--- config.mk ---
export PLATFORM = ihp-sg13g2
export DESIGN_NAME = rr_bus_arbiter
export DESIGN_NICKNAME = d
export VERILOG_FILES = /design/src/rtl/rr_bus_arbiter.sv
export SDC_FILE = /design/constraint.sdc
export NUM_CORES = 1
export LEC_CHECK = 0
export BUFFER_PORTS_ARGS = -buffer_cell sg13g2_buf_2
export CORE_MARGIN = 25
export CORE_UTILIZATION = 30
export DETAILED_ROUTE_END_ITERATION = 12
export REMOVE_ABC_BUFFERS = 1
export SYNTH_ARGS = -nofsm -noshare
export SYNTH_HDL_FRONTEND = slang
export SYNTH_SLANG_ARGS = --single-unit
--- constraint.sdc ---
create_clock -name clk_i -period 1.3 [get_ports clk_i]
set_input_delay 0.195 -clock clk_i [delete_from_list [all_inputs] [get_ports clk_i]]
set_output_delay 0.195 -clock clk_i [all_outputs]
set_load 0.005 [all_outputs]
--- src/rtl/rr_bus_arbiter.sv ---
// Round-robin N:1 arbiter for the valid/resp memory bus. The winning request is
// captured into registers so the master side is fully registered; an optional timeout aborts hung transactions.
module rr_bus_arbiter #(
    parameter int NPORTS  = 2,
    parameter int ADDRW   = 32,
    parameter int DATAW   = 32,
    parameter int MASKW   = DATAW / 8,
    parameter int TIMEOUT = 0,
    localparam int GRANTW = (NPORTS > 1) ? $clog2(NPORTS) : 1
) (
    input  logic                     clk_i,
    input  logic                     rst_i,
    input  logic [NPORTS*ADDRW-1:0]  slave_addr_i,
    output logic [NPORTS*DATAW-1:0]  slave_rdata_o,
    input  logic [NPORTS*DATAW-1:0]  slave_wdata_i,
    input  logic [NPORTS*MASKW-1:0]  slave_mask_i,
    input  logic [NPORTS-1:0]        slave_we_i,
    input  logic [NPORTS-1:0]        slave_valid_i,
    output logic [NPORTS-1:0]        slave_resp_o,
    output logic [NPORTS-1:0]        slave_err_o,
    output logic [ADDRW-1:0]         master_addr_o,
    input  logic [DATAW-1:0]         master_rdata_i,
    output logic [DATAW-1:0]         master_wdata_o,
    output logic [MASKW-1:0]         master_mask_o,
    output logic                     master_we_o,
    output logic                     master_valid_o,
    input  logic                     master_resp_i,
    output logic                     busy_o,
    output logic [GRANTW-1:0]        grant_o
);

    localparam int TOW_RAW = $clog2(TIMEOUT + 1);
    localparam int TOW     = (TOW_RAW < 1) ? 1 : TOW_RAW;

    localparam logic [0:0] ST_IDLE = 1'b0;
    localparam logic [0:0] ST_BUSY = 1'b1;

    logic [0:0]        state_reg;
    logic [GRANTW-1:0] grant_reg;
    logic [ADDRW-1:0]  addr_reg;
    logic [DATAW-1:0]  wdata_reg;
    logic [MASKW-1:0]  mask_reg;
    logic              we_reg;
    logic [TOW-1:0]    to_cnt_reg;

    logic [ADDRW-1:0]  addr_arr  [NPORTS];
    logic [DATAW-1:0]  wdata_arr [NPORTS];
    logic [MASKW-1:0]  mask_arr  [NPORTS];

    logic              busy;
    logic              done;
    logic              abort;
    logic              fin;
    logic              sel_found;
    logic [GRANTW-1:0] sel_idx;
    logic [GRANTW:0]   cand;

    assign busy  = (state_reg == ST_BUSY);
    assign done  = busy && master_resp_i;
    // A response in the final timeout cycle wins over the abort.
    assign abort = (TIMEOUT != 0) && busy && !master_resp_i
                   && (to_cnt_reg == TOW'(TIMEOUT - 1));
    assign fin   = done || abort;

    generate
        for (genvar gi = 0; gi < NPORTS; gi++) begin : g_port
            assign addr_arr[gi]  = slave_addr_i[gi*ADDRW +: ADDRW];
            assign wdata_arr[gi] = slave_wdata_i[gi*DATAW +: DATAW];
            assign mask_arr[gi]  = slave_mask_i[gi*MASKW +: MASKW];
            assign slave_resp_o[gi] = fin && (grant_reg == GRANTW'(gi));
            assign slave_err_o[gi]  = abort && (grant_reg == GRANTW'(gi));
            assign slave_rdata_o[gi*DATAW +: DATAW] = abort ? '0 : master_rdata_i;
        end
    endgenerate

    // Scan from the port after the last owner; iterating backwards lets the
    // nearest requester overwrite farther ones.
    always_comb begin
        sel_found = 1'b0;
        sel_idx   = '0;
        cand      = '0;
        for (int k = NPORTS; k >= 1; k--) begin
            cand = {1'b0, grant_reg} + (GRANTW+1)'(k);
            if (cand >= (GRANTW+1)'(NPORTS)) begin
                cand = cand - (GRANTW+1)'(NPORTS);
            end
            if (slave_valid_i[cand[GRANTW-1:0]]) begin
                sel_found = 1'b1;
                sel_idx   = cand[GRANTW-1:0];
            end
        end
    end

    always_ff @(posedge clk_i) begin
        if (rst_i) begin
            state_reg  <= ST_IDLE;
            grant_reg  <= GRANTW'(NPORTS - 1);
            addr_reg   <= '0;
            wdata_reg  <= '0;
            mask_reg   <= '0;
            we_reg     <= 1'b0;
            to_cnt_reg <= '0;
        end else begin
            case (state_reg)
                ST_IDLE: begin
                    to_cnt_reg <= '0;
                    if (sel_found) begin
                        addr_reg  <= addr_arr[sel_idx];
                        wdata_reg <= wdata_arr[sel_idx];
                        mask_reg  <= mask_arr[sel_idx];
                        we_reg    <= slave_we_i[sel_idx];
                        grant_reg <= sel_idx;
                        state_reg <= ST_BUSY;
                    end
                end
                default: begin
                    if (fin) begin
                        to_cnt_reg <= '0;
                        state_reg  <= ST_IDLE;
                    end else begin
                        to_cnt_reg <= to_cnt_reg + 1'b1;
                    end
                end
            endcase
        end
    end

    assign master_addr_o  = addr_reg;
    assign master_wdata_o = wdata_reg;
    assign master_mask_o  = mask_reg;
    assign master_we_o    = we_reg;
    assign master_valid_o = busy;
    assign busy_o         = busy;
    assign grant_o        = grant_reg;

endmodule
Yosys cells after proc, flatten, opt, wreduce, memory -nomap -nowiden

Index checks and enable logic that the tools add are counted.

$add $sub $neg: 4
Magnitude comparators: 6
Mux-type cells: 24
Bitwise operators: 3
Reductions and logical operators: 4

Operators with widths:

| cell                                                       | number |
|---|---|
| two-way mux 32 bit                                         | 6 |
| two-way mux 1 bit                                          | 15 |
| two-way mux 4 bit                                          | 3 |
| greater-or-equal comparator 2 bit, second input constant   | 3 |
| less-than comparator 1 x 2 -> 1 bit, second input constant | 3 |
| logical AND 1 bit                                          | 3 |
| adder 1 x 1 -> 2 bit, second input constant                | 1 |
| adder 1 x 2 -> 2 bit, second input constant                | 1 |
| NOT 1 bit                                                  | 2 |
| NOT 1 -> 2 bit                                             | 1 |
| AND reduction 2 bit                                        | 1 |
| subtractor 1 bit, second input constant                    | 2 |

Flip-flop bits (word level): 71
Input port bits: 175
Output and inout bits: 140
Logic and storage cells: 47

Depth between registers and ports, before layout

Gate-level depths: netlist of run 1.

Depth in word-level cells: 11
Depth in mapped cells: 7
Mapped depth without buffers: 3

Least setup slack after synthesis of run 1

No wires, ideal clock.

Kind: input to register
Start point: in slave_valid_i[1]
End point: reg addr_reg[0], in the netlist master_addr_o[0]
Library setup time: 0.139 ns
Arrival time: 0.752 ns
Required time: 1.161 ns
Setup slack: 0.409 ns
Stages: 7
Path buffers: 4
Path through: buf_8 > inv_4 > a21o_1 > buf_4 > buf_8 > buf_8 > a221oi_1

Word-level cells in the longest chain between the ends: 8
Elaborated cells between the ends (all ways): 13
Classes of those cells: mux: 11; bitwise: 1; reduce/logical: 1

Ends and longest elaborated chain:

| element                                               | RTL line | source |
|---|---|---|
| start, declared                                       | 18       | `input logic [NPORTS-1:0] slave_valid_i,` |
| two-way mux 1 bit (implied by the code) (2 in a row)  | 87       | `if (slave_valid_i[cand[GRANTW-1:0]]) begin` |
| two-way mux 1 bit (2 in a row)                        | 87       |  |
| NOT 1 -> 2 bit (implied by the code)                  | 108      | `addr_reg <= addr_arr[sel_idx];` |
| two-way mux 32 bit (implied by the code) (3 in a row) | 108      |  |
| end signal, assigned                                  | 108      |  |
| end, declared                                         | 40       | `logic [ADDRW-1:0] addr_reg;` |

Parallel ways exist; a longest one is shown, timed or not. The select of a mux whose other input is x is not followed.
A chain may end at the register's enable or synchronous reset.

Worst setup path in the final report of run 1

Start point: reg state_reg, in the netlist busy_o
End point: out busy_o

RTL lines:

| element                | RTL line | source |
|---|---|---|
| start, declared        | 38       | `logic [0:0] state_reg;` |
| start signal, assigned | 96       | `state_reg <= ST_IDLE;` |
| start signal, assigned | 113      | `state_reg <= ST_BUSY;` |
| start signal, assigned | 119      | `state_reg <= ST_IDLE;` |
| end, declared          | 28       | `output logic busy_o,` |

No word-level cell between the ends.

==> results.toml, run 1 <==
[hold_path]
hold_path_end = "master_addr_o[22]$_SDFFE_PP0P_"
min_path_cells = 3
hp-start = "slave_addr_i[22]"
min_path_type = "primary input to register"

[clock_network]
clkLatencyLatePin_ns = 0.30
cts_buffers = 17
post_cts_resize_count = 0
tritoncts = "done"
h-tree-depth = 4
cts_hold_buf = 0
cts_setup_buffers = 0
clock-root-buffer = "buf_8"
clkSinkCount = 71
clockBufferDepth = 2
path_clk_slew_ns = 0.03

[layout]
final_nets = 1041
drive_above_1_share = 0.306
final_cell_mix = "233 x buf_2, 138 x a221oi_1, 95 x buf_1"
syn_to_final_growth_pct = 36.3
utilization = 0.417
num_antenna_cells = 0
layout_commonest_cell = "buf_2"
design_area_um2 = 11700

[floorplan]
die_area_um2 = 47900
initial_core_util = 0.306
io_pins = 315
die_h_um = 219
rows = 44
core-area_um2 = 27900
tap-cell-count = 0
die_w_um = 219

[timing]
grt_setup_unrepaired = "no"
hold_ws_ns = 0.0799
hold_violations = 0
fmax_mhz = 854
skew_ns = 0.00248
finalSetupViolCount = 0
post-route-min-period_ns = 1.17
drv_fanout = 1
setup_ws_ns = 0.130
maxSlewViolCount = 0
fin_crit_sh = 0.900
max-slew-margin-rel = 0.927
max_slew.worst_pin.slew_ns = 0.184
timing.setup.tns_ns = 0

[synth]
synth_top_area_cell = "dfrbpq_1"
synth.area.top_cells = "dfrbpq_1 41%, a221oi_1 23%, buf_1 8.0%"
ys_ff_latch = 71
netlist-cell-type-count = 21
ys_seq_area_frac = 0.406
syn_inst = 572
syn_avg_cell_area_um2 = 15.0
ys_warn_count = 1
post_synth_instance_area_um2 = 8560
synth_top_area_frac = 0.406

[worst_setup_path]
rrSetupSlack_ns = 0.15
timing.rr.start = "grant_o$_SDFFE_PP1P_"
worstPathMaxFanout = 8
r2r_end = "master_addr_o[0]$_SDFFE_PP0P_"
required_ns = 1.11
critical_path.top_delay_family = "buffers and inverters"
reg2reg_depth = 5
path_buf_inv = 4
critPathLaunchType = "register"
worstPathArrival_ns = 0.98
path_cells = "buf_4 -> buf_8 -> buf_1 -> buf_2"
end_kind = "primary output"
slowest_delay_ns = 0.19
path_class = "register to primary output"
slowest_stage = "dfrbpq_1"

[pwr]
leakage_nw = 1080
pwr-share-clk = 0.380
p_int_w = 0.00557
sw_frac_of_total = 0.203
vdd_ir_drop_max_mv = 8.38
p_switching_w = 0.00142
p_per_area_nw_per_um2 = 600
comb_power_share = 0.152
seq_power_share = 0.468

[detailed_routing]
ant_nets = 0
viasPerCell = 5.88
vias = 5136
drt_first_iter_violations = 321
wirelength_um = 29300
wire_per_inst_um = 33.6
drtPass1Iterations = 4
drc_errors = 0

[grt]
overflow = 0
grt_max_degree = 17
track_usage = 0.0803
first_global_vias = 5426
antenna_found_initial = 0
grt_pass1_wl_um = 41500

[placed_design]
dp_hpwl_um = 24800
place_area_um2 = 10900
portBuffers = 216
gp_congestion = 0.574
place_ws_ns = 0.0203

[outcome]
outcome = "finished, violations left"
violations = "max-fanout violations"

[flow_run]
maxCapViolCount = 0
==> kinds of logic (layout without fill, tap and decap cells) <==
kind of cell	Yosys count	in the layout	synth area share
buffers and inverters	210	440	0.197
other	2	73	0.00170
AO/OA/AOI/OAI	210	210	0.311
flip-flops	71	71	0.406
AND/OR/NAND/NOR	79	79	0.0833
==> cells in the mapped netlist <==
cell type  number
nand2_1         2
nor2_1          2
a22oi_1         1
nor3_1          1
tiehi           1
buf_2          23
a221oi_1      138
a21oi_1         1
buf_8           9
inv_4           2
and3_1          1
a21o_1          1
inv_1          69
buf_4          13
and2_1         70
tielo           1
dfrbpq_1       71
buf_1          94
nand2b_1        2
o21ai_1        69
nor2b_1         1
==> through the flow <==
stage,instances,power (W)
2_1_floorplan,504,0.00371
3_3_place_gp,846,0.00436
3_5_place_dp,847,0.00437
4_1_cts,873,0.00707
5_1_grt,873,0.00730
6_report,873,0.00700
==> metal layers <==
layer	routed length, µm	vias to the layer above	track usage
Metal1	-	2607	-
Metal2	14100	2339	0.181
Metal3	13400	149	0.132
Metal4	703	41	0.000551
Metal5	1100	-	0.0111
==> worst max-delay path by stage <==
stage | startpoint | end | slack, ns | cells past startpoint
after floorplan | busy_o$_SDFF_PP0_ | master_addr_o[0]$_SDFFE_PP0P_ | -0.70 | 2
after global placement | slave_valid_i[1] | master_wdata_o[11]$_SDFFE_PP0P_ | 0.17 | 6
after detailed placement | slave_valid_i[1] | master_addr_o[6]$_SDFFE_PP0P_ | 0.02 | 8
after CTS | busy_o$_SDFF_PP0_ | master_valid_o | 0.09 | 4
after global routing | busy_o$_SDFF_PP0_ | master_valid_o | 0.02 | 4
final | busy_o$_SDFF_PP0_ | busy_o | 0.13 | 4
==> sequential cells by signal, indices dropped and copies added (netlist names) <==
| register | cells |
|---|---|
| master_addr_o | 32 |
| master_wdata_o | 32 |
| master_mask_o | 4 |
| busy_o | 1 |
| grant_o | 1 |
| master_we_o | 1 |
==> worst register-to-register path: cells and delay by family (launching register included) <==
kind	cells	stage delay, ns
flops	1	0.27
buf+inv	2	0.34
simple gates	1	0.15
compound gates	2	0.23
==> cell type report <==
type | count | area [µm²]
fill | 1798 | 16300
sequential | 71 | 3480
multi-input combinational | 289 | 3370
timing repair buffer | 343 | 3080
clock buffer | 17 | 749
tie | 73 | 530
inverter | 71 | 397
clock inverter | 9 | 49.0
==> power by group through the flow <==
stage	sequential [W]	clock [W]	combinational, W
after global routing	0.00329	0.00282	0.00118
after global placement	0.00329	0	0.00106
after floorplan	0.00331	0	0.000401
after CTS	0.00328	0.00272	0.00107
final	0.00328	0.00266	0.00106
after detailed placement	0.00330	0	0.00107
(Power assumes the default switching activity.)
==> run 2: changes to the inputs <==
--- a/config.mk
+++ b/config.mk
@@ -5,6 +5,7 @@
 export SDC_FILE = /design/constraint.sdc
 export NUM_CORES = 1
 export LEC_CHECK = 0
+export ABC_AREA = 1
 export BUFFER_PORTS_ARGS = -buffer_cell sg13g2_buf_2
 export CORE_MARGIN = 25
 export CORE_UTILIZATION = 30
==> run 2 against run 1 <==
  * The flow still finishes with violations (max-fanout violations)
  * First-iteration DRC count fell by 38%
  * Clock skew is essentially flat
  * Global-route usage decreased by 0.92 points
  * Flip-flop and latch count unchanged
  * Cell count grew 10%
  * Hold slack better by 0.065 ns
  * Wire length decreased by 10%
  * Sequential share of layout area is 0.36 points higher
  * Critical path depth is 2 higher
  * Synthesized cell count up 20%
  * Critical path type is now register to register
  * Highest routed layer unchanged
==> results.toml, run 2 <==
[outcome]
outcome = "finished, violations left"
violations = "max-fanout violations"

[synth]
netlist-cell-type-count = 16
yosysMostFrequentCell = "nand2_1"
synth.area.top_cells = "dfrbpq_1 40%, nor2b_1 14%, nand2_1 12%"
ys_seq_area_frac = 0.396
syn_avg_cell_area_um2 = 12.8
ys_warn_count = 1
synth_top_area_cell = "dfrbpq_1"
synth_flop_cell = "dfrbpq_1"
post_synth_instance_area_um2 = 8780
synth_top_area_frac = 0.396
synthTopCellsByCount = "142 x nand2_1, 139 x nor2b_1, 129 x nor2_1, 89 x buf_1"
ys_ff_latch = 71
syn_inst = 684

[clock_network]
clock-root-buffer = "buf_8"
h-tree-depth = 4
tritoncts = "done"
cts_buffers = 17
post_cts_resize_count = 0
cts_setup_buffers = 0
clockBufferDepth = 2
path_clk_slew_ns = 0.03
clkSinkCount = 71
clkLatencyLatePin_ns = 0.29
cts_hold_buf = 0

[pwr]
p_switching_w = 0.00138
p_per_area_nw_per_um2 = 608
p_int_w = 0.00563
pwr-share-clk = 0.376
vdd_ir_drop_max_mv = 6.55
sw_frac_of_total = 0.197
seq_power_share = 0.468
comb_power_share = 0.156
leakage_nw = 1110

[placed_design]
dp_cells = 935
dp_hpwl_um = 22700
gp_congestion = 0.571
place_area_um2 = 10700
portBuffers = 216

[timing]
max-slew-margin-rel = 0.913
finalSetupViolCount = 0
drv_fanout = 1
max_slew.worst_pin.slew_ns = 0.218
hold_ws_ns = 0.145
hold_violations = 0
maxSlewViolCount = 0
fin_crit_sh = 0.836
fmax_mhz = 921
post-route-min-period_ns = 1.09
grt_setup_unrepaired = "no"
skew_ns = 0.00243

[grt]
first_global_vias = 5036
grt_pass1_wl_um = 37200
track_usage = 0.0711
antenna_found_initial = 0
overflow = 0
grt_max_degree = 17

[hold_path]
min_path_type = "primary input to register"

[layout]
utilization = 0.407
design_area_um2 = 11500
drive_above_1_share = 0.280
layout_commonest_cell = "buf_2"
final_nets = 1129
layout.cells.non_filler = 961
final_cell_mix = "230 x buf_2, 142 x nand2_1, 139 x nor2b_1"
num_antenna_cells = 0
syn_to_final_growth_pct = 31.3

[worst_setup_path]
worstPathMaxFanout = 8
required_ns = 1.47
worstPathArrival_ns = 1.26
end_kind = "register"
path_class = "register to register"
critPathLaunchType = "register"

[detailed_routing]
ant_nets = 0
drtPass1Iterations = 4
drc_errors = 0
wirelength_um = 26300
viasPerCell = 4.87
drt_first_iter_violations = 199
wire_per_inst_um = 27.4
vias = 4681

[flow_run]
maxCapViolCount = 0

[floorplan]
tap-cell-count = 0
die_h_um = 221
die_w_um = 221
initial_core_util = 0.310
io_pins = 315
core-area_um2 = 28300
die_area_um2 = 48900
rows = 44
[run 2: cell count changes after synthesis, moves of 5 or more]
cell / change
nor2_2: +12
nand2_1: +140
nor2_1: +127
nand3_1: +71
buf_1: -5
inv_1: -67
buf_16: +6
buf_2: -17
buf_4: -10
a221oi_1: -138
and2_1: -70
nor2b_1: +138
o21ai_1: -68
[run 2: power by group through the flow]
stage | Combinational (W) | Sequential (W) | Clock (W)
2_1_floorplan | 0.000545 | 0.00330 | 0
3_3_place_gp | 0.00111 | 0.00330 | 0
3_5_place_dp | 0.00111 | 0.00331 | 0
4_1_cts | 0.00112 | 0.00328 | 0.00270
5_1_grt | 0.00124 | 0.00330 | 0.00279
6_report | 0.00110 | 0.00328 | 0.00263
[run 2: critical path, cell delays in order, from the launching register on]
cell and delay (ns):
dfrbpq_1 0.21, nand2_1 0.07, buf_1 0.21, buf_1 0.21, nand3_1 0.10, nor2b_1 0.10
nor2b_1 0.06
[run 2: cells by family (layout without fill, tap and decap cells)]
family / Yosys count / count (layout) / share of synthesized area
compound gates: 2 / 2 / 0.00207
buf+inv: 116 / 322 / 0.144
flops: 71 / 71 / 0.396
other cells: 2 / 73 / 0.00165
simple gates: 493 / 493 / 0.456
[run 2: final timing paths]
kind              cells after the start  slack [ns]                            from                             end
setup / recovery                      6        0.21            grant_o$_SDFFE_PP1P_  master_addr_o[18]$_SDFFE_PP0P_
hold / removal                        3        0.14                slave_valid_i[0]               busy_o$_SDFF_PP0_
setup reg to reg                      6        0.21            grant_o$_SDFFE_PP1P_  master_addr_o[18]$_SDFFE_PP0P_
hold reg to reg                       3        0.37  master_addr_o[24]$_SDFFE_PP0P_  master_addr_o[24]$_SDFFE_PP0P_
[run 2: cell type report]
| type | instances | area [µm²] |
|---|---|---|
| Sequential cell | 71 | 3480 |
| Timing Repair Buffer | 294 | 2690 |
| Tie cell | 73 | 530 |
| Multi-Input combinational cell | 495 | 4020 |
| Clock inverter | 9 | 49.0 |
| Clock buffer | 17 | 749 |
| Fill cell | 1865 | 16800 |
| Inverter | 2 | 10.9 |
[run 2: layer usage]
layer | global-route usage | wire, µm | vias to the layer above
Metal5 | 0.00595 | 583 | -
Metal4 | 0.00154 | 313 | 30
Metal3 | 0.126 | 12400 | 49
Metal2 | 0.153 | 13000 | 2023
Metal1 | - | - | 2579
[run 2: through the flow]
step / setup TNS (ns) / setup WS (ns) / power (W)
finish: 0 / 0.214 / 0.00701
global route: 0 / 0.0605 / 0.00732
CTS: 0 / 0.188 / 0.00710
detailed placement: 0 / 0.158 / 0.00442
global placement: 0 / 0.185 / 0.00441
floorplan: -92.92 / -1.34 / 0.00384
